This run uses the ASAP7 PDK with modified .lib files. The gates' delay, capacitance and power values were changed, so the results differ from those of the original ASAP7. The other PDK files (.lef, .gds, wire RC) are unchanged.

--- src/rtl/cache_ctrl.sv ---
// cache_ctrl: direct-mapped, write-back, write-allocate cache with its controller FSM.
// Define CACHE_STATS_EN to add saturating hit_cnt/miss_cnt/wb_cnt outputs.
module cache_ctrl #(
    parameter int MEM_ADDR_SIZE = 8,
    parameter int WORD_SIZE_BIT = 32,
    parameter int ADDR_W        = MEM_ADDR_SIZE,
    parameter int DATA_W        = WORD_SIZE_BIT,
    parameter int INDEX_W       = 2,
    parameter int WOFF_W        = 1
) (
    input  logic              clock,
    input  logic              reset,
    input  logic              read,
    input  logic              write,
    input  logic [ADDR_W-1:0] Address,
    input  logic [DATA_W-1:0] Write_Data,
    output logic [DATA_W-1:0] rData,
    output logic              hit,
    output logic              mem_req,
    output logic              mem_we,
    output logic [ADDR_W-1:0] mem_addr,
    output logic [DATA_W-1:0] mem_wdata,
    input  logic              mem_ready,
    input  logic [DATA_W-1:0] mem_rdata
`ifdef CACHE_STATS_EN
    ,
    output logic [15:0]       hit_cnt,
    output logic [15:0]       miss_cnt,
    output logic [15:0]       wb_cnt
`endif
);
    localparam int TAG_W = ADDR_W - INDEX_W - WOFF_W - 2;
    localparam int LINES = 1 << INDEX_W;
    localparam int WORDS = 1 << WOFF_W;

    localparam logic [1:0] S_IDLE      = 2'd0;
    localparam logic [1:0] S_COMPARE   = 2'd1;
    localparam logic [1:0] S_WRITEBACK = 2'd2;
    localparam logic [1:0] S_REFILL    = 2'd3;

    logic [1:0]        r_state;
    logic [ADDR_W-1:0] r_addr;
    logic [DATA_W-1:0] r_wdata;
    logic              r_wr;
    logic              r_refilled;
    logic [WOFF_W-1:0] r_cnt;
    logic [LINES-1:0]  r_valid;
    logic [LINES-1:0]  r_dirty;
    logic [TAG_W-1:0]  r_tag  [LINES];
    logic [DATA_W-1:0] r_data [LINES][WORDS];

    logic [TAG_W-1:0]   w_tag;
    logic [INDEX_W-1:0] w_idx;
    logic [WOFF_W-1:0]  w_woff;
    logic               w_match;
    logic               w_xfer;
    logic               w_last;

    assign w_tag   = r_addr[ADDR_W-1 -: TAG_W];
    assign w_idx   = r_addr[2+WOFF_W +: INDEX_W];
    assign w_woff  = r_addr[2 +: WOFF_W];
    assign w_match = r_valid[w_idx] && (r_tag[w_idx] == w_tag);
    assign w_xfer  = mem_req && mem_ready;
    assign w_last  = (r_cnt == WOFF_W'(WORDS - 1));

    // Outputs decode from state only, so reset silences them immediately.
    always_comb begin
        hit       = 1'b0;
        rData     = '0;
        mem_req   = 1'b0;
        mem_we    = 1'b0;
        mem_addr  = '0;
        mem_wdata = '0;
        case (r_state)
            S_COMPARE: begin
                hit = w_match;
                if (w_match && !r_wr)
                    rData = r_data[w_idx][w_woff];
            end
            S_WRITEBACK: begin
                mem_req   = 1'b1;
                mem_we    = 1'b1;
                mem_addr  = {r_tag[w_idx], w_idx, r_cnt, 2'b00};
                mem_wdata = r_data[w_idx][r_cnt];
            end
            S_REFILL: begin
                mem_req  = 1'b1;
                mem_addr = {w_tag, w_idx, r_cnt, 2'b00};
            end
            default: ;
        endcase
    end

    always_ff @(posedge clock or negedge reset) begin
        if (!reset) begin
            r_state    <= S_IDLE;
            r_addr     <= '0;
            r_wdata    <= '0;
            r_wr       <= 1'b0;
            r_refilled <= 1'b0;
            r_cnt      <= '0;
            r_valid    <= '0;
            r_dirty    <= '0;
        end else begin
            case (r_state)
                S_IDLE: begin
                    if (read || write) begin
                        r_addr     <= Address;
                        r_wdata    <= Write_Data;
                        r_wr       <= write;
                        r_refilled <= 1'b0;
                        r_state    <= S_COMPARE;
                    end
                end
                S_COMPARE: begin
                    if (w_match) begin
                        if (r_wr)
                            r_dirty[w_idx] <= 1'b1;
                        r_state <= S_IDLE;
                    end else begin
                        r_cnt <= '0;
                        if (r_valid[w_idx] && r_dirty[w_idx])
                            r_state <= S_WRITEBACK;
                        else
                            r_state <= S_REFILL;
                    end
                end
                S_WRITEBACK: begin
                    if (w_xfer) begin
                        r_cnt <= r_cnt + WOFF_W'(1);
                        if (w_last) begin
                            r_dirty[w_idx] <= 1'b0;
                            r_state        <= S_REFILL;
                        end
                    end
                end
                default: begin
                    if (w_xfer) begin
                        r_cnt <= r_cnt + WOFF_W'(1);
                        // Line stays invalid until every word has landed.
                        if (w_last) begin
                            r_valid[w_idx] <= 1'b1;
                            r_dirty[w_idx] <= 1'b0;
                            r_refilled     <= 1'b1;
                            r_state        <= S_COMPARE;
                        end else begin
                            r_valid[w_idx] <= 1'b0;
                        end
                    end
                end
            endcase
        end
    end

    always_ff @(posedge clock) begin
        if (r_state == S_COMPARE && w_match && r_wr)
            r_data[w_idx][w_woff] <= r_wdata;
        if (r_state == S_REFILL && w_xfer) begin
            r_data[w_idx][r_cnt] <= mem_rdata;
            if (w_last)
                r_tag[w_idx] <= w_tag;
        end
    end

`ifdef CACHE_STATS_EN
    always_ff @(posedge clock or negedge reset) begin
        if (!reset) begin
            hit_cnt  <= '0;
            miss_cnt <= '0;
            wb_cnt   <= '0;
        end else begin
            if (r_state == S_COMPARE && w_match && !r_refilled
                && hit_cnt != 16'hFFFF)
                hit_cnt <= hit_cnt + 16'd1;
            if (r_state == S_COMPARE && !w_match && miss_cnt != 16'hFFFF)
                miss_cnt <= miss_cnt + 16'd1;
            if (r_state == S_WRITEBACK && w_xfer && w_last
                && wb_cnt != 16'hFFFF)
                wb_cnt <= wb_cnt + 16'd1;
        end
    end
`endif

endmodule

--- config.mk ---
export PLATFORM = asap7
export DESIGN_NAME = cache_ctrl
export DESIGN_NICKNAME = d
export VERILOG_FILES = /design/src/rtl/cache_ctrl.sv
export SDC_FILE = /design/constraint.sdc
export NUM_CORES = 1
export LEC_CHECK = 0
export BC_NLDM_LIB_FILES = /design/modified/asap7sc7p5t_AO_RVT_FF_nldm_211120.lib /design/modified/asap7sc7p5t_INVBUF_RVT_FF_nldm_220122.lib /design/modified/asap7sc7p5t_OA_RVT_FF_nldm_211120.lib /design/modified/asap7sc7p5t_SIMPLE_RVT_FF_nldm_211120.lib /design/modified/asap7sc7p5t_SEQ_RVT_FF_nldm_220123.lib
export BUFFER_PORTS_ARGS = -buffer_cell BUFx2_ASAP7_75t_R
export CORE_MARGIN = 1.5
export CORE_UTILIZATION = 38
export CORNER = BC
export DETAILED_ROUTE_END_ITERATION = 12
export PLACE_DENSITY = 0.54
export RECOVER_POWER = 25
export SYNTH_ARGS = -nofsm -noshare
export SYNTH_HDL_FRONTEND = slang
export SYNTH_SLANG_ARGS = --single-unit
--- constraint.sdc ---
# times in ps, capacitances in fF
create_clock -name clock -period 430 [get_ports clock]
set_clock_uncertainty 10 [all_clocks]
set_input_delay 86 -clock clock [delete_from_list [all_inputs] [get_ports clock]]
set_output_delay 86 -clock clock [all_outputs]
set_load 0.5 [all_outputs]
--- asap7_excerpts/config.mk ---
# Some lines of asap7/config.mk
# The design's config.mk overrides what is set with ?=.
export DONT_USE_CELLS          = *x1p*_ASAP7* *xp*_ASAP7*
export DONT_USE_CELLS          += SDF* ICG*
export PLACE_DENSITY ?= 0.60
export MIN_ROUTING_LAYER       ?= M2
export MIN_CLK_ROUTING_LAYER   ?= M4
export MAX_ROUTING_LAYER       ?= M7
--- asap7_excerpts/tech.lef ---
# Some lines of asap7/lef/asap7_tech_1x_201209.lef
LAYER M2
  TYPE ROUTING ;
  DIRECTION HORIZONTAL ;
  WIDTH 0.018 ;
  PITCH 0.045 0.036 ;
END M2
LAYER M3
  TYPE ROUTING ;
  DIRECTION VERTICAL ;
  PITCH 0.036 ;
  WIDTH 0.018 ;
END M3
LAYER M4
  TYPE ROUTING ;
  DIRECTION HORIZONTAL ;
  PITCH 0.048 ;
  WIDTH 0.024 ;
END M4
LAYER M5
  TYPE ROUTING ;
  DIRECTION VERTICAL ;
  PITCH 0.048 ;
  WIDTH 0.024 ;
END M5
LAYER M6
  TYPE ROUTING ;
  DIRECTION HORIZONTAL ;
  PITCH 0.064 ;
  WIDTH 0.032 ;
END M6
LAYER M7
  TYPE ROUTING ;
  DIRECTION VERTICAL ;
  PITCH 0.064 ;
  WIDTH 0.032 ;
  TYPE ROUTING ;
  DIRECTION VERTICAL ;
END M7
# Some lines of asap7/lef/asap7sc7p5t_28_R_1x_220121a.lef
SITE asap7sc7p5t
  CLASS CORE ;
  SIZE 0.054 BY 0.270 ;
END asap7sc7p5t
--- asap7_excerpts/setRC.tcl ---
# Some lines of asap7/setRC.tcl
# kohm/um and fF/um, for estimates until the routed wires are extracted.
set_layer_rc -layer M2 -resistance 4.62311E-02 -capacitance 1.84542E-01
set_layer_rc -layer M3 -resistance 3.63251E-02 -capacitance 1.53955E-01
set_layer_rc -layer M4 -resistance 2.03083E-02 -capacitance 1.89434E-01
set_layer_rc -layer M5 -resistance 1.93005E-02 -capacitance 1.71593E-01
set_layer_rc -layer M6 -resistance 1.18619E-02 -capacitance 1.76146E-01
set_layer_rc -layer M7 -resistance 1.25311E-02 -capacitance 1.47030E-01
set_wire_rc -signal -resistance 3.23151E-02 -capacitance 1.73323E-01
set_wire_rc -clock -resistance 5.13971E-02 -capacitance 1.44549E-01
--- asap7_excerpts/modified/cells.lib ---
/* Modified .lib (not the original ASAP7 values) */
/* An excerpt, not the whole library; the values are the modified ones that the flow read. Cells:
   for some kinds of gate, the type with the most instances after synthesis (run 1). It also covers
   part of the worst setup path after synthesis (run 1). Delay tables are given for some arcs of
   that path, cut to the rows and columns near its slews and loads. Of an arc's conditions, only
   those that set its delay on the path are kept. The other tables are samples, cut to their first
   index points. All files have the units and conditions of the first. Other cells, attributes and
   tables are omitted. */
/* /design/modified/asap7sc7p5t_AO_RVT_FF_nldm_211120.lib (modified) */
library (asap7sc7p5t_AO_RVT_FF_nldm_211120) {
  delay_model : table_lookup;
  capacitive_load_unit (1,ff);
  leakage_power_unit : "1pW";
  time_unit : "1ps";
  voltage_unit : "1V";
  nom_voltage : 0.77;
  lu_table_template (delay_template_7x7_x1) {
    variable_1 : input_net_transition;
    variable_2 : total_output_net_capacitance;
  }
  power_lut_template (power_template_7x7_x1) {
    variable_1 : input_transition_time;
    variable_2 : total_output_net_capacitance;
  }
  cell (AO21x1_ASAP7_75t_R) {
    area : 0.08748;
    leakage_power () {
      value : 151.728;
    }
    pin (Y) {
      direction : output;
      function : "(A1 * A2) + (B)";
      max_capacitance : 46.08;
      internal_power () {
        related_pin : "B";
        when : "(!A1 * !A2)";
        rise_power (power_template_7x7_x1) {
          index_1 ("5, 10");
          index_2 ("0.72, 1.44");
          values ( \
            "0.110861, 0.116076", \
            "0.105538, 0.10983" \
          );
        }
      }
    }
    pin (A1) {
      direction : input;
      capacitance : 0.843211;
    }
    pin (A2) {
      direction : input;
      capacitance : 0.862475;
    }
    pin (B) {
      direction : input;
      capacitance : 0.86287;
    }
  }
  cell (AOI21x1_ASAP7_75t_R) {
    area : 0.11664;
    pin (Y) {
      direction : output;
      function : "(!A1 * !B) + (!A2 * !B)";
      max_capacitance : 23.04;
      timing () {
        related_pin : "A1";
        timing_sense : negative_unate;
        timing_type : combinational;
        cell_rise (delay_template_7x7_x1) {
          index_1 ("5, 10, 20, 40");
          index_2 ("2.88, 5.76, 11.52");
          values ( \
            "8.55329, 13.5043, 23.3054", \
            "9.30999, 14.2897, 24.129", \
            "10.8063, 15.8419, 25.7279", \
            "13.1246, 18.8198, 28.7982" \
          );
        }
      }
    }
    pin (A1) {
      direction : input;
      capacitance : 1.68611;
    }
    pin (A2) {
      direction : input;
      capacitance : 1.48209;
    }
    pin (B) {
      direction : input;
      capacitance : 1.6886;
    }
  }
}
/* /design/modified/asap7sc7p5t_INVBUF_RVT_FF_nldm_220122.lib (modified) */
library (asap7sc7p5t_INVBUF_RVT_FF_nldm_211120) {
  lu_table_template (delay_template_7x7_x1) {
    variable_1 : input_net_transition;
    variable_2 : total_output_net_capacitance;
  }
  cell (BUFx2_ASAP7_75t_R) {
    area : 0.0729;
    leakage_power () {
      value : 119.161;
    }
    pin (Y) {
      direction : output;
      function : "A";
      max_capacitance : 92.16;
    }
    pin (A) {
      direction : input;
      capacitance : 0.623205;
    }
  }
  cell (BUFx6f_ASAP7_75t_R) {
    area : 0.1458;
    pin (Y) {
      direction : output;
      function : "A";
      max_capacitance : 184.32;
      timing () {
        related_pin : "A";
        timing_sense : positive_unate;
        timing_type : combinational;
        cell_rise (delay_template_7x7_x1) {
          index_1 ("10, 20");
          index_2 ("5.76, 11.52, 23.04");
          values ( \
            "13.4341, 16.1423, 21.1578", \
            "15.8101, 18.53, 23.5759" \
          );
        }
      }
    }
    pin (A) {
      direction : input;
      capacitance : 1.43981;
    }
  }
  cell (INVx1_ASAP7_75t_R) {
    area : 0.04374;
    leakage_power () {
      value : 72.408;
    }
    pin (Y) {
      direction : output;
      function : "!A";
      max_capacitance : 46.08;
    }
    pin (A) {
      direction : input;
      capacitance : 0.717902;
    }
  }
  cell (INVx4_ASAP7_75t_R) {
    area : 0.08748;
    pin (Y) {
      direction : output;
      function : "!A";
      max_capacitance : 184.32;
      timing () {
        related_pin : "A";
        timing_sense : negative_unate;
        timing_type : combinational;
        cell_fall (delay_template_7x7_x1) {
          index_1 ("10, 20");
          index_2 ("2.88, 5.76");
          values ( \
            "5.67323, 7.83062", \
            "7.1301, 9.94438" \
          );
        }
      }
    }
    pin (A) {
      direction : input;
      capacitance : 2.72297;
    }
  }
}
/* /design/modified/asap7sc7p5t_OA_RVT_FF_nldm_211120.lib (modified) */
library (asap7sc7p5t_OA_RVT_FF_nldm_211120) {
  lu_table_template (delay_template_7x7_x1) {
    variable_1 : input_net_transition;
    variable_2 : total_output_net_capacitance;
  }
  power_lut_template (power_template_7x7_x1) {
    variable_1 : input_transition_time;
    variable_2 : total_output_net_capacitance;
  }
  cell (OA211x2_ASAP7_75t_R) {
    area : 0.11664;
    pin (Y) {
      direction : output;
      function : "(A1 * B * C) + (A2 * B * C)";
      max_capacitance : 92.16;
      timing () {
        related_pin : "B";
        timing_sense : positive_unate;
        timing_type : combinational;
        when : "(A1 * !A2 * C)";
        cell_rise (delay_template_7x7_x1) {
          index_1 ("5, 10, 20");
          index_2 ("1.44, 2.88");
          values ( \
            "16.3879, 18.7444", \
            "17.2239, 19.5796", \
            "18.9746, 21.3307" \
          );
        }
      }
    }
    pin (A1) {
      direction : input;
      capacitance : 0.551989;
    }
    pin (A2) {
      direction : input;
      capacitance : 0.581827;
    }
    pin (B) {
      direction : input;
      capacitance : 0.445757;
    }
    pin (C) {
      direction : input;
      capacitance : 0.456206;
    }
  }
  cell (OA21x2_ASAP7_75t_R) {
    area : 0.10206;
    leakage_power () {
      value : 150.359;
    }
    pin (Y) {
      direction : output;
      function : "(A1 * B) + (A2 * B)";
      max_capacitance : 92.16;
      internal_power () {
        related_pin : "B";
        when : "(!A1 * A2)";
        rise_power (power_template_7x7_x1) {
          index_1 ("5, 10, 20");
          index_2 ("1.44, 2.88");
          values ( \
            "0.174669, 0.182752", \
            "0.169923, 0.17747", \
            "0.166097, 0.171497" \
          );
        }
      }
    }
    pin (A1) {
      direction : input;
      capacitance : 0.630724;
    }
    pin (A2) {
      direction : input;
      capacitance : 0.66146;
    }
    pin (B) {
      direction : input;
      capacitance : 0.649047;
    }
  }
}
/* /design/modified/asap7sc7p5t_SIMPLE_RVT_FF_nldm_211120.lib (modified) */
library (asap7sc7p5t_SIMPLE_RVT_FF_nldm_250407) {
  lu_table_template (delay_template_7x7) {
    variable_1 : input_net_transition;
    variable_2 : total_output_net_capacitance;
  }
  cell (AND2x2_ASAP7_75t_R) {
    area : 0.08748;
    cell_leakage_power : 107.84;
    leakage_power () {
      value : 107.84;
    }
    pin (Y) {
      direction : output;
      function : "(A * B)";
      max_capacitance : 92.16;
    }
    pin (A) {
      direction : input;
      capacitance : 0.706909;
    }
    pin (B) {
      direction : input;
      capacitance : 0.721264;
    }
  }
  cell (AND3x1_ASAP7_75t_R) {
    area : 0.08748;
    pin (Y) {
      direction : output;
      function : "(A * B * C)";
      max_capacitance : 46.08;
      timing () {
        related_pin : "B";
        timing_sense : positive_unate;
        timing_type : combinational;
        cell_rise (delay_template_7x7) {
          index_1 ("5, 10, 20");
          index_2 ("0.72, 1.44, 2.88");
          values ( \
            "14.0889, 16.2767, 20.0138", \
            "14.8836, 17.0651, 20.8059", \
            "16.4466, 18.6402, 22.3885" \
          );
        }
      }
    }
    pin (A) {
      direction : input;
      capacitance : 0.816653;
    }
    pin (B) {
      direction : input;
      capacitance : 0.765559;
    }
    pin (C) {
      direction : input;
      capacitance : 0.806771;
    }
  }
  cell (NAND2x1_ASAP7_75t_R) {
    area : 0.08748;
    cell_leakage_power : 154.808;
    leakage_power () {
      value : 154.808;
    }
    pin (Y) {
      direction : output;
      function : "(!A) + (!B)";
      max_capacitance : 46.08;
      timing () {
        related_pin : "A";
        timing_sense : negative_unate;
        timing_type : combinational;
        cell_rise (delay_template_7x7) {
          index_1 ("5, 10, 20");
          index_2 ("0.72, 1.44");
          values ( \
            "4.42032, 5.5616", \
            "5.35457, 6.50267", \
            "7.00775, 8.37381" \
          );
        }
      }
    }
    pin (A) {
      direction : input;
      capacitance : 1.13293;
    }
    pin (B) {
      direction : input;
      capacitance : 1.13458;
    }
  }
  cell (NOR2x1_ASAP7_75t_R) {
    area : 0.08748;
    cell_leakage_power : 78.9014;
    leakage_power () {
      value : 78.9014;
    }
    pin (Y) {
      direction : output;
      function : "(!A * !B)";
      max_capacitance : 46.08;
      timing () {
        related_pin : "A";
        timing_sense : negative_unate;
        timing_type : combinational;
        cell_rise (delay_template_7x7) {
          index_1 ("5, 10");
          index_2 ("0.72, 1.44, 2.88");
          values ( \
            "5.90341, 7.54702, 10.7617", \
            "6.96379, 8.65986, 11.8906" \
          );
        }
      }
    }
    pin (A) {
      direction : input;
      capacitance : 1.40538;
    }
    pin (B) {
      direction : input;
      capacitance : 1.42441;
    }
  }
  cell (OR2x2_ASAP7_75t_R) {
    area : 0.08748;
    cell_leakage_power : 264.862;
    leakage_power () {
      value : 264.862;
    }
    pin (Y) {
      direction : output;
      function : "(A) + (B)";
      max_capacitance : 92.16;
    }
    pin (A) {
      direction : input;
      capacitance : 0.648754;
    }
    pin (B) {
      direction : input;
      capacitance : 0.646407;
    }
  }
  cell (OR3x1_ASAP7_75t_R) {
    area : 0.08748;
    pin (Y) {
      direction : output;
      function : "(A) + (B) + (C)";
      max_capacitance : 46.08;
      timing () {
        related_pin : "C";
        timing_sense : positive_unate;
        timing_type : combinational;
        cell_fall (delay_template_7x7) {
          index_1 ("10, 20, 40");
          index_2 ("1.44, 2.88");
          values ( \
            "19.7188, 23.3383", \
            "21.1561, 24.7772", \
            "23.3962, 27.1219" \
          );
        }
      }
    }
    pin (A) {
      direction : input;
      capacitance : 0.738675;
    }
    pin (B) {
      direction : input;
      capacitance : 0.692901;
    }
    pin (C) {
      direction : input;
      capacitance : 0.730283;
    }
  }
  cell (TIEHIx1_ASAP7_75t_R) {
    area : 0.04374;
    cell_leakage_power : 1.97185;
    leakage_power () {
      value : 1.97185;
    }
    pin (H) {
      direction : output;
      function : "1";
    }
  }
}
/* /design/modified/asap7sc7p5t_SEQ_RVT_FF_nldm_220123.lib (modified) */
library (asap7sc7p5t_SEQ_RVT_FF_nldm_220123) {
  lu_table_template (delay_template_7x7) {
    variable_1 : input_net_transition;
    variable_2 : total_output_net_capacitance;
  }
  power_lut_template (passive_power_template_7x1) {
    variable_1 : input_transition_time;
  }
  cell (DFFASRHQNx1_ASAP7_75t_R) {
    area : 0.37908;
    pin (QN) {
      direction : output;
      function : "IQN";
      max_capacitance : 46.08;
      timing () {
        related_pin : "CLK";
        timing_sense : non_unate;
        timing_type : rising_edge;
        cell_rise (delay_template_7x7) {
          index_1 ("5, 10");
          index_2 ("0.72, 1.44");
          values ( \
            "27.7079, 30.3569", \
            "28.8443, 31.5007" \
          );
        }
      }
    }
    pin (CLK) {
      direction : input;
      capacitance : 0.548436;
    }
    pin (D) {
      direction : input;
      capacitance : 0.679538;
    }
    pin (RESETN) {
      direction : input;
      capacitance : 0.875171;
    }
    pin (SETN) {
      direction : input;
      capacitance : 1.26926;
    }
    ff (IQN,IQNN) {
      clear : "!SETN";
      clocked_on : "CLK";
      next_state : "!D";
      preset : "!RESETN";
    }
  }
  cell (DFFHQNx1_ASAP7_75t_R) {
    area : 0.2916;
    leakage_power () {
      value : 241.117;
    }
    pin (QN) {
      direction : output;
      function : "IQN";
      max_capacitance : 46.08;
    }
    pin (CLK) {
      direction : input;
      capacitance : 0.568991;
      internal_power () {
        when : "(!D * !QN)";
        fall_power (passive_power_template_7x1) {
          index_1 ("5, 10");
          values ( \
            "0.401466, 0.398225" \
          );
        }
      }
    }
    pin (D) {
      direction : input;
      capacitance : 0.677272;
    }
    ff (IQN,IQNN) {
      clocked_on : "CLK";
      next_state : "!D";
    }
  }
}
The following results are with the modified .lib, not the original.
; Word-level counts from Yosys, hierarchy flattened
; Memory sizes are Yosys's and may differ from the RTL's.
; Index checks and enable logic that the tools add are counted.
[classes]
add_sub_neg = 1
order_cmp = 6
reduce_logical = 24
bitwise_logic = 73
n_eq_ne = 10
mux = 111
[ops]
columns = operator, count
row1 = $mux 32, 11
row2 = $mux 64, 2
row3 = $mux 1, 78
row4 = $demux 32 s1, 2
row5 = $or 1x1->1, 64
row6 = $mux 4, 5
row7 = $pmux 8 s2, 1
row8 = $mux 2, 6
row9 = $ne 2x2->1 const B, 6
row10 = $logic_and 1x1->1, 10
row11 = $reduce_and 5->1, 2
row12 = $and 4x4->4, 2
row13 = $or 4x4->4, 2
row14 = $pmux 4 s2, 1
row15 = $pmux 2 s3, 1
row16 = $reduce_bool 3->1, 2
row17 = $bmux 1 s2, 2
row18 = $eq 2x2->1 const B, 2
row19 = $ge 2x2->1 const B, 2
row20 = $lt 2x1->1 const B, 2
row21 = $not 1->2, 2
row22 = $not 4->4, 1
row23 = $reduce_and 2->1, 2
row24 = $reduce_bool 2->1, 2
row25 = other kinds (14), 15
[totals]
elab_cells = 234
mem_count = 2
ram_bits = 268
inputBits = 77
regBits = 52
out_inout_bits = 75
[mem_list]
columns = name, words, word_bits, rd, rd_clocked_by_memory_dff, write_ports, line_no
row1 = r_data, 4, 64, 1, 0, 1, 50  ; logic [DATA_W-1:0] r_data [LINES][WORDS];
row2 = r_tag, 4, 3, 1, 0, 1, 49  ; logic [TAG_W-1:0] r_tag [LINES];

; Logic depth before layout (Yosys ltp)
; Gate-level depths: netlist (run 1).
[depth]
depth_word = 9
ltp_mapped = 12

; Worst setup path after synthesis (run 1)
; Ideal clock, no wire load.
[synth_timing]
path_type = reg-to-output
start = register r_addr[3]
end = output rData[0]
slack_ps = 142.4
stages_incl_launch_ff = 11
n_path_buf = 3
arrival_time_ps = 191.6
cell_sequence = DFFASRHQNx1 > BUFx6f > INVx4 > BUFx6f > OA211x2 > OR3x1 > AOI21x1 > AND3x1 > AND2x2 > BUFx2 > OA211x2
[synth_via]
elab_chain_len = 6
[synth_lines]
columns = item, line_no
row1 = start: declaration, 42  ; logic [ADDR_W-1:0] r_addr;
row2 = start signal: assignment, 108  ; r_addr <= Address;
row3 = "$mem_v2 4x64, or another cell as far along", --
row4 = "$mux 32 (not written as such), or another cell as far along", 78  ; rData = r_data[w_idx][w_woff];
row5 = $mux 32 (not written as such) / $logic_and 1x1->1 (equally long branches), "78, 62"
row6 = $mux 32 (not written as such) / $logic_and 1x1->1 (equally long branches), "78, 77"
row7 = $mux 32 *, 77  ; if (w_match && !r_wr)
row8 = $mux 32 *, 74  ; case (r_state)
row9 = end: declaration, 17  ; output logic [DATA_W-1:0] rData,
; Every way passes the cells marked *; elsewhere a longest branch is shown, timed or not. The select of a mux whose other input is x is not followed.

; Worst setup path after layout (run 1)
[layout_timing]
start = register r_addr[3]
end = output rData[14]
; The elaborated chain is that of the path after synthesis.

; The excerpt's cells in the synthesized netlist (run 1)
[synth_cells_by_type]
columns = cell, count, area_um2
row1 = AO21x1, 362, 31.668
row2 = OA21x2, 310, 31.639
row3 = DFFHQNx1, 268, 78.149
row4 = INVx1, 146, 6.386
row5 = NOR2x1, 145, 12.685
row6 = AOI21x1, 129, 15.047
row7 = NAND2x1, 123, 10.760
row8 = BUFx2, 118, 8.602
row9 = OA211x2, 110, 12.830
row10 = AND2x2, 76, 6.648
row11 = DFFASRHQNx1, 50, 18.954
row12 = OR2x2, 34, 2.974
row13 = BUFx6f, 19, 2.770
row14 = OR3x1, 10, 0.875
row15 = AND3x1, 7, 0.612
row16 = INVx4, 1, 0.087
row17 = TIEHIx1, 1, 0.044
row18 = other types (15), 73, 8.004
row19 = total, 1982, 248.735

; Cell delays on the worst setup path before layout (run 1)
; Ideal clock, no wire load.
[synth_path_start]
path_type = reg-to-output
launch_clk_at_ps = 0.0
[synth_arcs]
columns = cell, arc, edges, in_slew_ps, output_load_fF, arc_delay_ps, t_out_ps
row1 = DFFASRHQNx1, CLK->QN, rise->rise, 0.0, 1.44, 29.2, 29.2
row2 = BUFx6f, A->Y, rise->rise, 13.8, 7.98, 15.4, 44.6
row3 = INVx4, A->Y, rise->fall, 10.7, 1.88, 5.0, 49.6
row4 = BUFx6f, A->Y, fall->fall, 5.4, 6.94, 13.0, 62.6
row5 = OA211x2, C->Y, fall->fall, 8.6, 2.56, 25.0, 87.6
row6 = OR3x1, C->Y, fall->fall, 11.6, 2.52, 22.7, 110.3
row7 = AOI21x1, A1->Y, fall->rise, 14.9, 3.51, 11.1, 121.4
row8 = AND3x1, B->Y, rise->rise, 17.7, 1.94, 19.6, 141.0
row9 = AND2x2, B->Y, rise->rise, 13.6, 2.78, 16.2, 157.2
row10 = BUFx2, A->Y, rise->rise, 10.6, 4.52, 17.8, 175.0
row11 = OA211x2, B->Y, rise->rise, 15.3, 0.50, 16.6, 191.6
[synth_capture]
arrival_time_ps = 191.6
t_required_ps = 334.0
slack_ps = 142.4

The following results are with the modified .lib, not the original.
==> impl_metrics.json, run 1 <==
{
  "status": "completed",
  "startpoint_type": "flip-flop",
  "critPathSlowestCell": "DFFASRHQNx1",
  "design_area_um2": 266,
  "critPathMaxStageDelay_ps": 49,
  "post_route_cells_drive_above_1_share": 0.370,
  "clk_path_buf_depth": 3,
  "cts_buffers": 18,
  "placed_area_um2": 258,
  "drv_cap": 0,
  "overflow": 0,
  "async_reset_ff_frac": 0.157,
  "postLayoutCoreUtil": 0.411,
  "synth-main-ff-cell": "DFFHQNx1",
  "ys_types": 32,
  "core_area_um2": 648,
  "relSlewSlack": 0.301,
  "worstPathCellList": "INVx4, OA211x2, OA21x2, OA21x2, AND3x1, AND2x2, OA211x2, BUFx2",
  "clkLatencyLatePin_ps": 67,
  "setup_tns_ps": 0,
  "cts_max_level": 1,
  "finalCriticalPeriod_ps": 413,
  "path_clk_slew_ps": 20,
  "vias_per_cell": 7.90,
  "drt_first_iter_violations": 382,
  "cts.sinks": 318,
  "dr_total_vias": 18300,
  "wl_per_cell_um": 2.91,
  "p_leak_nw": 247,
  "ir_drop_uv": 5810,
  "fp.dieW_um": 28.6,
  "nets": 2146,
  "dpl_worst_slack_ps": 68.5,
  "fmax_mhz": 2420,
  "slew_violations": 0,
  "rows": 94,
  "hpwl_mm": 4.43,
  "drt-total-wl_mm": 6.74,
  "track_usage": 0.0946,
  "die_h_um": 28.6,
  "cp.arrival_ps": 317,
  "grt_start_max_net_pins": 73,
  "ys_top_cells_by_count": "AO21x1, OA21x2, DFFHQNx1",
  "netlist_instances": 1982,
  "end_kind": "primary output",
  "clockRootBuffer": "BUFx8",
  "synth.most_common_cell": "AO21x1",
  "min_path_type": "primary input to flip-flop",
  "worst_pin_slew_ps": 224,
  "finalHoldViolCount": 0,
  "worstSetupPathType": "flip-flop to primary output",
  "ys_seq_area_frac": 0.390,
  "grt_pass1_vias": 15900,
  "drt_first_pass_iters": 6,
  "ant_nets": 0,
  "fillers": 3340,
  "place.gp.congestion": 0.554,
  "rrSetupSlack_ps": 88,
  "yosys-top-cells-area": "DFFHQNx1, AO21x1, OA21x2, DFFASRHQNx1, AOI21x1",
  "finalNonFillerCells": 2317,
  "worstPathMaxFanout": 32,
  "ys_warn_count": 1,
  "setup_viol": 0,
  "cts_resized": 0,
  "avgSynthCellArea_um2": 0.125,
  "power.density_nw_per_um2": 24000,
  "required_ps": 334,
  "io_buffers": 147,
  "dieArea_um2": 817,
  "finalCritPeriodShare": 0.959,
  "ys_ff_latch": 318,
  "ios": 152,
  "fin_ws_ps": 17.4,
  "antennaDiodeCount": 0,
  "grt_pass1_wl_mm": 9.74,
  "syn_to_final_growth_pct": 7.03,
  "rsz0062_at_grt": "no",
  "synth_area_um2": 249,
  "synth_top_area_share": 0.314,
  "initial_core_util": 0.384,
  "yosys.area.top_type": "DFFHQNx1",
  "dpl.cell_count": 2281,
  "post-route-drc-count": 0,
  "cts_tree": "built"
}
==> power by group <==
group | switching [mW] | total, mW | internal [mW]
sequential | 0.396 | 1.55 | 1.15
combinational | 2.42 | 3.98 | 1.56
clock | 0.440 | 0.852 | 0.412
total | 3.26 | 6.38 | 3.12
==> layer usage <==
metal,GRT usage,vias up,wire [um]
M2,0.235,10400,2820
M1,-,6828,-
M7,0,-,0
M3,0.190,954,3210
M4,0.0242,77,615
M6,0,0,0
M5,0.0106,0,98
==> state kept, by name, summed over array words and instances (netlist names) <==
name / count
r_state: 2
r_wdata: 32
r_wr: 1
r_cnt: 1
r_valid: 4
r_data: 256
r_tag: 12
r_addr: 6
r_dirty: 4
==> layout by cell type (no fill, tap or decap), types with 2 or more instances in the layout <==
master and n:
DFFHQNx1 268, BUFx3 27, BUFx24 2, NAND2x2 3, BUFx8 6, TIELOx1 2, OAI21x1 7, AOI21x1 129
OA21x2 310, BUFx12 2, INVx4 3, OR2x2 34, OA211x2 110, BUFx6f 15, AND3x1 7, NOR2x1 145
BUFx2 154, DFFASRHQNx1 50, OR3x1 10, BUFx16f 16, AO221x1 4, AO32x1 4, NAND2x1 124, AND2x2 76
AO211x2 2, TIEHIx1 50, INVx1 147, NOR2x2 4, INVx3 2, AO21x1 362
==> path summary, 6_finish.rpt <==
path                            cells past startpoint                  start                      end
worst max-delay path                                8  r_addr[3]$_DFFE_PN0P_                rData[14]
worst min-delay path                                2             Address[6]    r_addr[6]$_DFFE_PN0P_
worst max register to register                      6  r_addr[4]$_DFFE_PN0P_  r_data[2][40]$_DFFE_PP_
worst min register to register                      2  r_tag[2][0]$_DFFE_PP_    r_tag[2][0]$_DFFE_PP_
max in group asynchronous                           1                  reset  r_wdata[19]$_DFFE_PN0P_
min in group asynchronous                           1                  reset   r_wdata[9]$_DFFE_PN0P_
==> logic make-up (layout without fill, tap and decap cells) <==
logic type | count (synthesis) | count (layout) | share of synthesized area
compound gates | 929 | 929 | 0.376
buf+inv | 327 | 376 | 0.0878
flops | 318 | 318 | 0.390
other cells | 2 | 52 | 0.000352
simple gates | 406 | 406 | 0.145
==> worst max-delay path, delay by kind of cell (launching register included) <==
kind	cells	cell delay [ps]
flip-flops	1	49
AND/OR/NAND/NOR	2	45
buffers and inverters	2	27
AO/OA/AOI/OAI	4	105
==> cell type report <==
cell class	instances	area, um^2	share of cell area
multi-input cells	1335	130	0.487
clock inverters	4	0.321	0.00120
repair buffers	195	15.7	0.0590
well taps	236	6.88	0.0259
flip-flops and latches	318	97.1	0.365
clock buffers	28	7.71	0.0290
tie cells	52	2.27	0.00854
inverters	149	6.58	0.0247
==> through the flow <==
step                hold WS [ps]  power (mW)
floorplan                   21.8        5.07
global placement            22.4        5.50
detailed placement          22.3        5.53
CTS                         15.3        6.38
global route                15.6        6.63
finish                      18.2        6.38
==> repair_timing <==
item	CTS	global route
setup buffers	1	3
hold buffers	0	0
setup endpoints to repair	8	22
Note: power is estimated with default switching activity, not from simulation.
==> inputs of run 2 (changes only) <==
--- a/config.mk
+++ b/config.mk
@@ -7,7 +7,7 @@
 export LEC_CHECK = 0
 export BC_NLDM_LIB_FILES = /design/modified/asap7sc7p5t_AO_RVT_FF_nldm_211120.lib /design/modified/asap7sc7p5t_INVBUF_RVT_FF_nldm_220122.lib /design/modified/asap7sc7p5t_OA_RVT_FF_nldm_211120.lib /design/modified/asap7sc7p5t_SIMPLE_RVT_FF_nldm_211120.lib /design/modified/asap7sc7p5t_SEQ_RVT_FF_nldm_220123.lib
 export BUFFER_PORTS_ARGS = -buffer_cell BUFx2_ASAP7_75t_R
-export CORE_MARGIN = 1.5
+export CORE_MARGIN = 1.2
 export CORE_UTILIZATION = 38
 export CORNER = BC
 export DETAILED_ROUTE_END_ITERATION = 12
The following results are with the modified .lib, not the original.
==> run 2 against run 1 <==
Via count down 0.26%. Largest cell class unchanged. Register-to-register slack worse by 23 ps. Highest routed layer unchanged. Final area is 0.40% lower. Sequential cell count unchanged.
==> impl_metrics.json, run 2 (same netlist as run 1, synthesis figures left out) <==
{
  "grt_pass1_vias": 16000,
  "reg.largest.list": "r_data x256, r_wdata x32, r_tag x12",
  "vias_per_cell": 7.89,
  "drt_first_pass_iters": 4,
  "clkLatencyLatePin_ps": 67,
  "finalCritPeriodShare": 0.992,
  "startpoint_type": "flip-flop",
  "worstPathMaxFanout": 72,
  "post-route-drc-count": 0,
  "grt_start_max_net_pins": 73,
  "relSlewSlack": 0.237,
  "syn_to_final_growth_pct": 6.60,
  "nets": 2142,
  "cts_buffers": 18,
  "rows": 94,
  "required_ps": 334,
  "overflow": 0,
  "status": "completed",
  "min_path_type": "primary input to flip-flop",
  "largest_reg_flops": 256,
  "clockRootBuffer": "BUFx8",
  "place.gp.congestion": 0.570,
  "p_leak_nw": 246,
  "wl_per_cell_um": 2.91,
  "end_kind": "primary output",
  "worstSetupPathType": "flip-flop to primary output",
  "rrSetupSlack_ps": 66,
  "setup_tns_ps": 0,
  "ant_nets": 0,
  "grt_pass1_wl_mm": 9.78,
  "clk_path_buf_depth": 3,
  "path_clk_slew_ps": 17,
  "min_from": "Write_Data[28]",
  "rsz0062_at_grt": "no",
  "die_h_um": 28.0,
  "cts.sinks": 318,
  "post_route_cells_drive_above_1_share": 0.369,
  "track_usage": 0.0991,
  "final_common_cell": "AO21x1",
  "cts_max_level": 1,
  "setup.worst_path.start": "r_addr[4]$_DFFE_PN0P_",
  "ir_drop_uv": 7130,
  "initial_core_util": 0.384,
  "ios": 152,
  "placed_area_um2": 258,
  "fillers": 3245,
  "finalCriticalPeriod_ps": 427,
  "fin_total_pwr_mw": 6.34,
  "power.density_nw_per_um2": 23900,
  "design_area_um2": 265,
  "dpl_worst_slack_ps": 69.9,
  "multi_input_area_um2": 130,
  "drv_cap": 0,
  "fin_ws_ps": 3.37,
  "final_cell_mix": "AO21x1, OA21x2, DFFHQNx1, BUFx2, INVx1",
  "dieArea_um2": 783,
  "largest-register": "r_data",
  "core_area_um2": 648,
  "fmax_mhz": 2340,
  "worst_pin_slew_ps": 244,
  "fp.dieW_um": 28.0,
  "cts_tree": "built",
  "dr_total_vias": 18300,
  "register_area_um2": 97.1,
  "antennaDiodeCount": 0,
  "finalHoldViolCount": 0,
  "setup_viol": 0,
  "hpwl_mm": 4.33,
  "cp.arrival_ps": 331,
  "io_buffers": 147,
  "r2r_start": "r_addr[4]$_DFFE_PN0P_",
  "slew_violations": 0,
  "cts_hold_buf": 0,
  "drt-total-wl_mm": 6.73,
  "drt_first_iter_violations": 380
}
[run 2: cell types whose count changed in the layout (fill, tap and decap cells not counted), moves of 2 or more]
cell | before | now
BUFx3 | 27 | 21
BUFx2 | 154 | 158
BUFx6f | 15 | 12
BUFx8 | 6 | 3
BUFx4 | 0 | 2
INVx3 | 2 | 4
INVx5 | 0 | 2
[run 2: routing by layer]
layer	global-route usage	routed length, um
M7	0	0
M6	0	0
M5	0.00952	91
M4	0.0240	560
M3	0.197	3200
M2	0.250	2870
[run 2: critical path: stages, from the launching register on]
cell	delay (ps)
DFFASRHQNx1	45
BUFx12	27
BUFx6f	22
AND2x2	38
AO21x1	11
OR2x2	13
OA21x2	13
NAND2x1	5
OA211x2	17
BUFx2	13
[run 2: where the power goes]
| part | switching [mW] | leakage, nW | internal, mW | total [mW] |
|---|---|---|---|---|
| clock | 0.441 | 9.59 | 0.346 | 0.787 |
| sequential | 0.400 | 71.1 | 1.15 | 1.55 |
| combinational | 2.44 | 165 | 1.57 | 4.00 |
[run 2: cell type report]
type                       count  share of cell area
inverter                     149              0.0250
tap                          236              0.0260
clock inverter                 7             0.00203
tie                           52             0.00858
clock buffer                  25              0.0245
timing repair buffer         191              0.0583
sequential                   318               0.366
multi-input combinational   1335               0.489
[run 2: timing repair]
item / in CTS / in global routing
setup buffers: 0 / 2
gates resized for setup: 1 / 8
gates cloned: 0 / 2
endpoints found under the setup margin: 1 / 49
pin swaps: 0 / 2
[run 2: metrics by stage]
stage | std cells | utilization | hold WS (ps)
final | 2313 | 0.409 | 18.7
after global routing | 2313 | 0.409 | 14.3
after CTS | 2309 | 0.408 | 16.3
after detailed placement | 2277 | 0.397 | 22.4
after global placement | 2277 | 0.397 | 22.4
after floorplan | 2032 | - | 21.8
[run 2: path summary, 6_finish.rpt]
check	cells after the start	to
setup / recovery	9	rData[9]
hold / removal	2	r_wdata[28]$_DFFE_PN0P_
setup reg to reg	7	r_data[1][39]$_DFFE_PP_
hold reg to reg	2	r_tag[3][2]$_DFFE_PP_
max in group asynchronous	1	r_wdata[25]$_DFFE_PN0P_
min in group asynchronous	1	r_wdata[9]$_DFFE_PN0P_
==> inputs of run 3 (changes only) <==
--- a/config.mk
+++ b/config.mk
@@ -7,10 +7,12 @@
 export LEC_CHECK = 0
 export BC_NLDM_LIB_FILES = /design/modified/asap7sc7p5t_AO_RVT_FF_nldm_211120.lib /design/modified/asap7sc7p5t_INVBUF_RVT_FF_nldm_220122.lib /design/modified/asap7sc7p5t_OA_RVT_FF_nldm_211120.lib /design/modified/asap7sc7p5t_SIMPLE_RVT_FF_nldm_211120.lib /design/modified/asap7sc7p5t_SEQ_RVT_FF_nldm_220123.lib
 export BUFFER_PORTS_ARGS = -buffer_cell BUFx2_ASAP7_75t_R
+export CORE_ASPECT_RATIO = 0.7
 export CORE_MARGIN = 1.2
 export CORE_UTILIZATION = 38
 export CORNER = BC
 export DETAILED_ROUTE_END_ITERATION = 12
+export GPL_TIMING_DRIVEN = 0
 export PLACE_DENSITY = 0.54
 export RECOVER_POWER = 25
 export SYNTH_ARGS = -nofsm -noshare
The following results are with the modified .lib, not the original.
==> run 3 against run 2 <==
Clock power is 2% higher. Core utilization is 1.8 points higher. Critical endpoint is now rData[21]. Final area is 3.5% higher. Final cell count is 3.9% higher. Critical path type unchanged. Sequential power hardly changed. Highest routed layer is now M6.
==> impl_metrics.json, run 3 (same netlist as run 1, synthesis figures left out) <==
{
  "p_leak_nw": 260,
  "startpoint_type": "flip-flop",
  "grt_pass1_vias": 16900,
  "post_route_cells_drive_above_1_share": 0.407,
  "initial_core_util": 0.387,
  "wl_per_cell_um": 3.24,
  "clkLatencyLatePin_ps": 66,
  "cp.arrival_ps": 314,
  "register_area_um2": 97.1,
  "post-cts-setup-buffers": 0,
  "final_common_cell": "AO21x1",
  "place.gp.congestion": 0.596,
  "finalHoldViolCount": 0,
  "syn_to_final_growth_pct": 10.4,
  "grt_pass1_wl_mm": 11.0,
  "dieArea_um2": 785,
  "fillers": 3366,
  "worst_pin_slew_ps": 277,
  "switchingPower_mw": 3.42,
  "io_buffers": 147,
  "worstPathMaxFanout": 10,
  "fmax_mhz": 2440,
  "cts_buffers": 17,
  "dpl.cell_count": 2375,
  "power.density_nw_per_um2": 24000,
  "rows": 78,
  "drt-total-wl_mm": 7.79,
  "cts.sinks": 318,
  "core_area_um2": 643,
  "die_h_um": 23.8,
  "min_path_type": "primary input to flip-flop",
  "seqPwrFrac": 0.233,
  "fp.dieW_um": 33.0,
  "fin_total_pwr_mw": 6.59,
  "worstSetupPathType": "flip-flop to primary output",
  "multi_input_area_um2": 130,
  "finalCriticalPeriod_ps": 410,
  "status": "completed",
  "postLayoutCoreUtil": 0.427,
  "vias_per_cell": 8.27,
  "setup_viol": 0,
  "clockRootBuffer": "BUFx8",
  "finalCritPeriodShare": 0.952,
  "path_clk_slew_ps": 22,
  "cts_resized": 0,
  "rsz0062_at_grt": "no",
  "drt_first_iter_violations": 432,
  "reg.largest.list": "r_data x256, r_wdata x32, r_tag x12",
  "finalNonFillerCells": 2404,
  "drt_first_pass_iters": 4,
  "largest-register": "r_data",
  "slew_violations": 0,
  "post-route-drc-count": 0,
  "cts_hold_buf": 0,
  "combPwrFrac": 0.646,
  "end_kind": "primary output",
  "track_usage": 0.116,
  "overflow": 0,
  "grt_start_max_net_pins": 51,
  "largest_reg_flops": 256,
  "internal-power_mw": 3.18,
  "nets": 2275,
  "setup_tns_ps": 0,
  "netSwitchingFraction": 0.518,
  "clk_path_buf_depth": 3,
  "cts_max_level": 1,
  "drv_cap": 0,
  "cts_tree": "built",
  "clkPwrFrac": 0.121,
  "antennaDiodeCount": 0,
  "holdWs_ps": 16.7,
  "hpwl_mm": 6.03,
  "required_ps": 334,
  "ios": 152,
  "ir_drop_uv": 5420,
  "dr_total_vias": 19900,
  "final_cell_mix": "AO21x1, OA21x2, BUFx2, DFFHQNx1, INVx1",
  "ant_nets": 0,
  "relSlewSlack": 0.135
}
## run 3: final timing paths
path,slack (ps),from,cells past startpoint,endpoint
max,20,r_addr[4]$_DFFE_PN0P_,11,rData[21]
min,17,Write_Data[29],2,r_wdata[29]$_DFFE_PN0P_
max reg2reg,166,r_addr[4]$_DFFE_PN0P_,11,r_data[2][10]$_DFFE_PP_
min reg2reg,23,r_tag[2][0]$_DFFE_PP_,2,r_tag[2][0]$_DFFE_PP_
max in group asynchronous,292,reset,1,r_wdata[1]$_DFFE_PN0P_
min in group asynchronous,35,reset,1,r_wdata[14]$_DFFE_PN0P_
## run 3: area by class of cell
| cell class | instances | area share |
|---|---|---|
| clock buffers | 26 | 0.0250 |
| well taps | 196 | 0.0208 |
| clock inverters | 3 | 0.00101 |
| flip-flops and latches | 318 | 0.354 |
| repair buffers | 147 | 0.0390 |
| inverters | 149 | 0.0240 |
| plain buffers | 178 | 0.0555 |
| tie cells | 52 | 0.00829 |
| multi-input cells | 1335 | 0.473 |
## run 3: metal layers
| metal | global-route usage | vias up | part of all wire | wire, um |
|---|---|---|---|---|
| M1 | - | 7084 | - | - |
| M4 | 0.0349 | 100 | 0.11 | 867 |
| M5 | 0.0119 | 2 | 0.016 | 121 |
| M7 | 0 | - | 0 | 0 |
| M3 | 0.207 | 1326 | 0.42 | 3290 |
| M2 | 0.313 | 11400 | 0.45 | 3500 |
| M6 | 0.00117 | 0 | 0.0010 | 8 |
## run 3: stage by stage
step / cell area [um^2] / setup WS (ps)
finish: 274 / 20.5
global route: 274 / 8.20
CTS: 274 / 21.9
detailed placement: 267 / 95.5
global placement: 267 / 95.8
floorplan: 251 / 142
## run 3: critical path, stage by stage, from the launching register on
cell	delay, ps
DFFASRHQNx1	30
BUFx2	21
BUFx6f	18
NAND2x1	4
OA211x2	23
OR3x1	25
AOI21x1	13
AND3x1	25
AND2x2	22
BUFx2	25
OA211x2	22
BUFx2	13
## run 3: power by group through the flow
stage / sequential, mW / clock [mW] / combinational, mW
6_report: 1.54 / 0.800 / 4.26
5_1_grt: 1.56 / 0.838 / 4.43
4_1_cts: 1.54 / 0.809 / 4.24
3_5_place_dp: 1.56 / 0 / 4.23
3_3_place_gp: 1.55 / 0 / 4.20
2_1_floorplan: 1.51 / 0 / 3.56
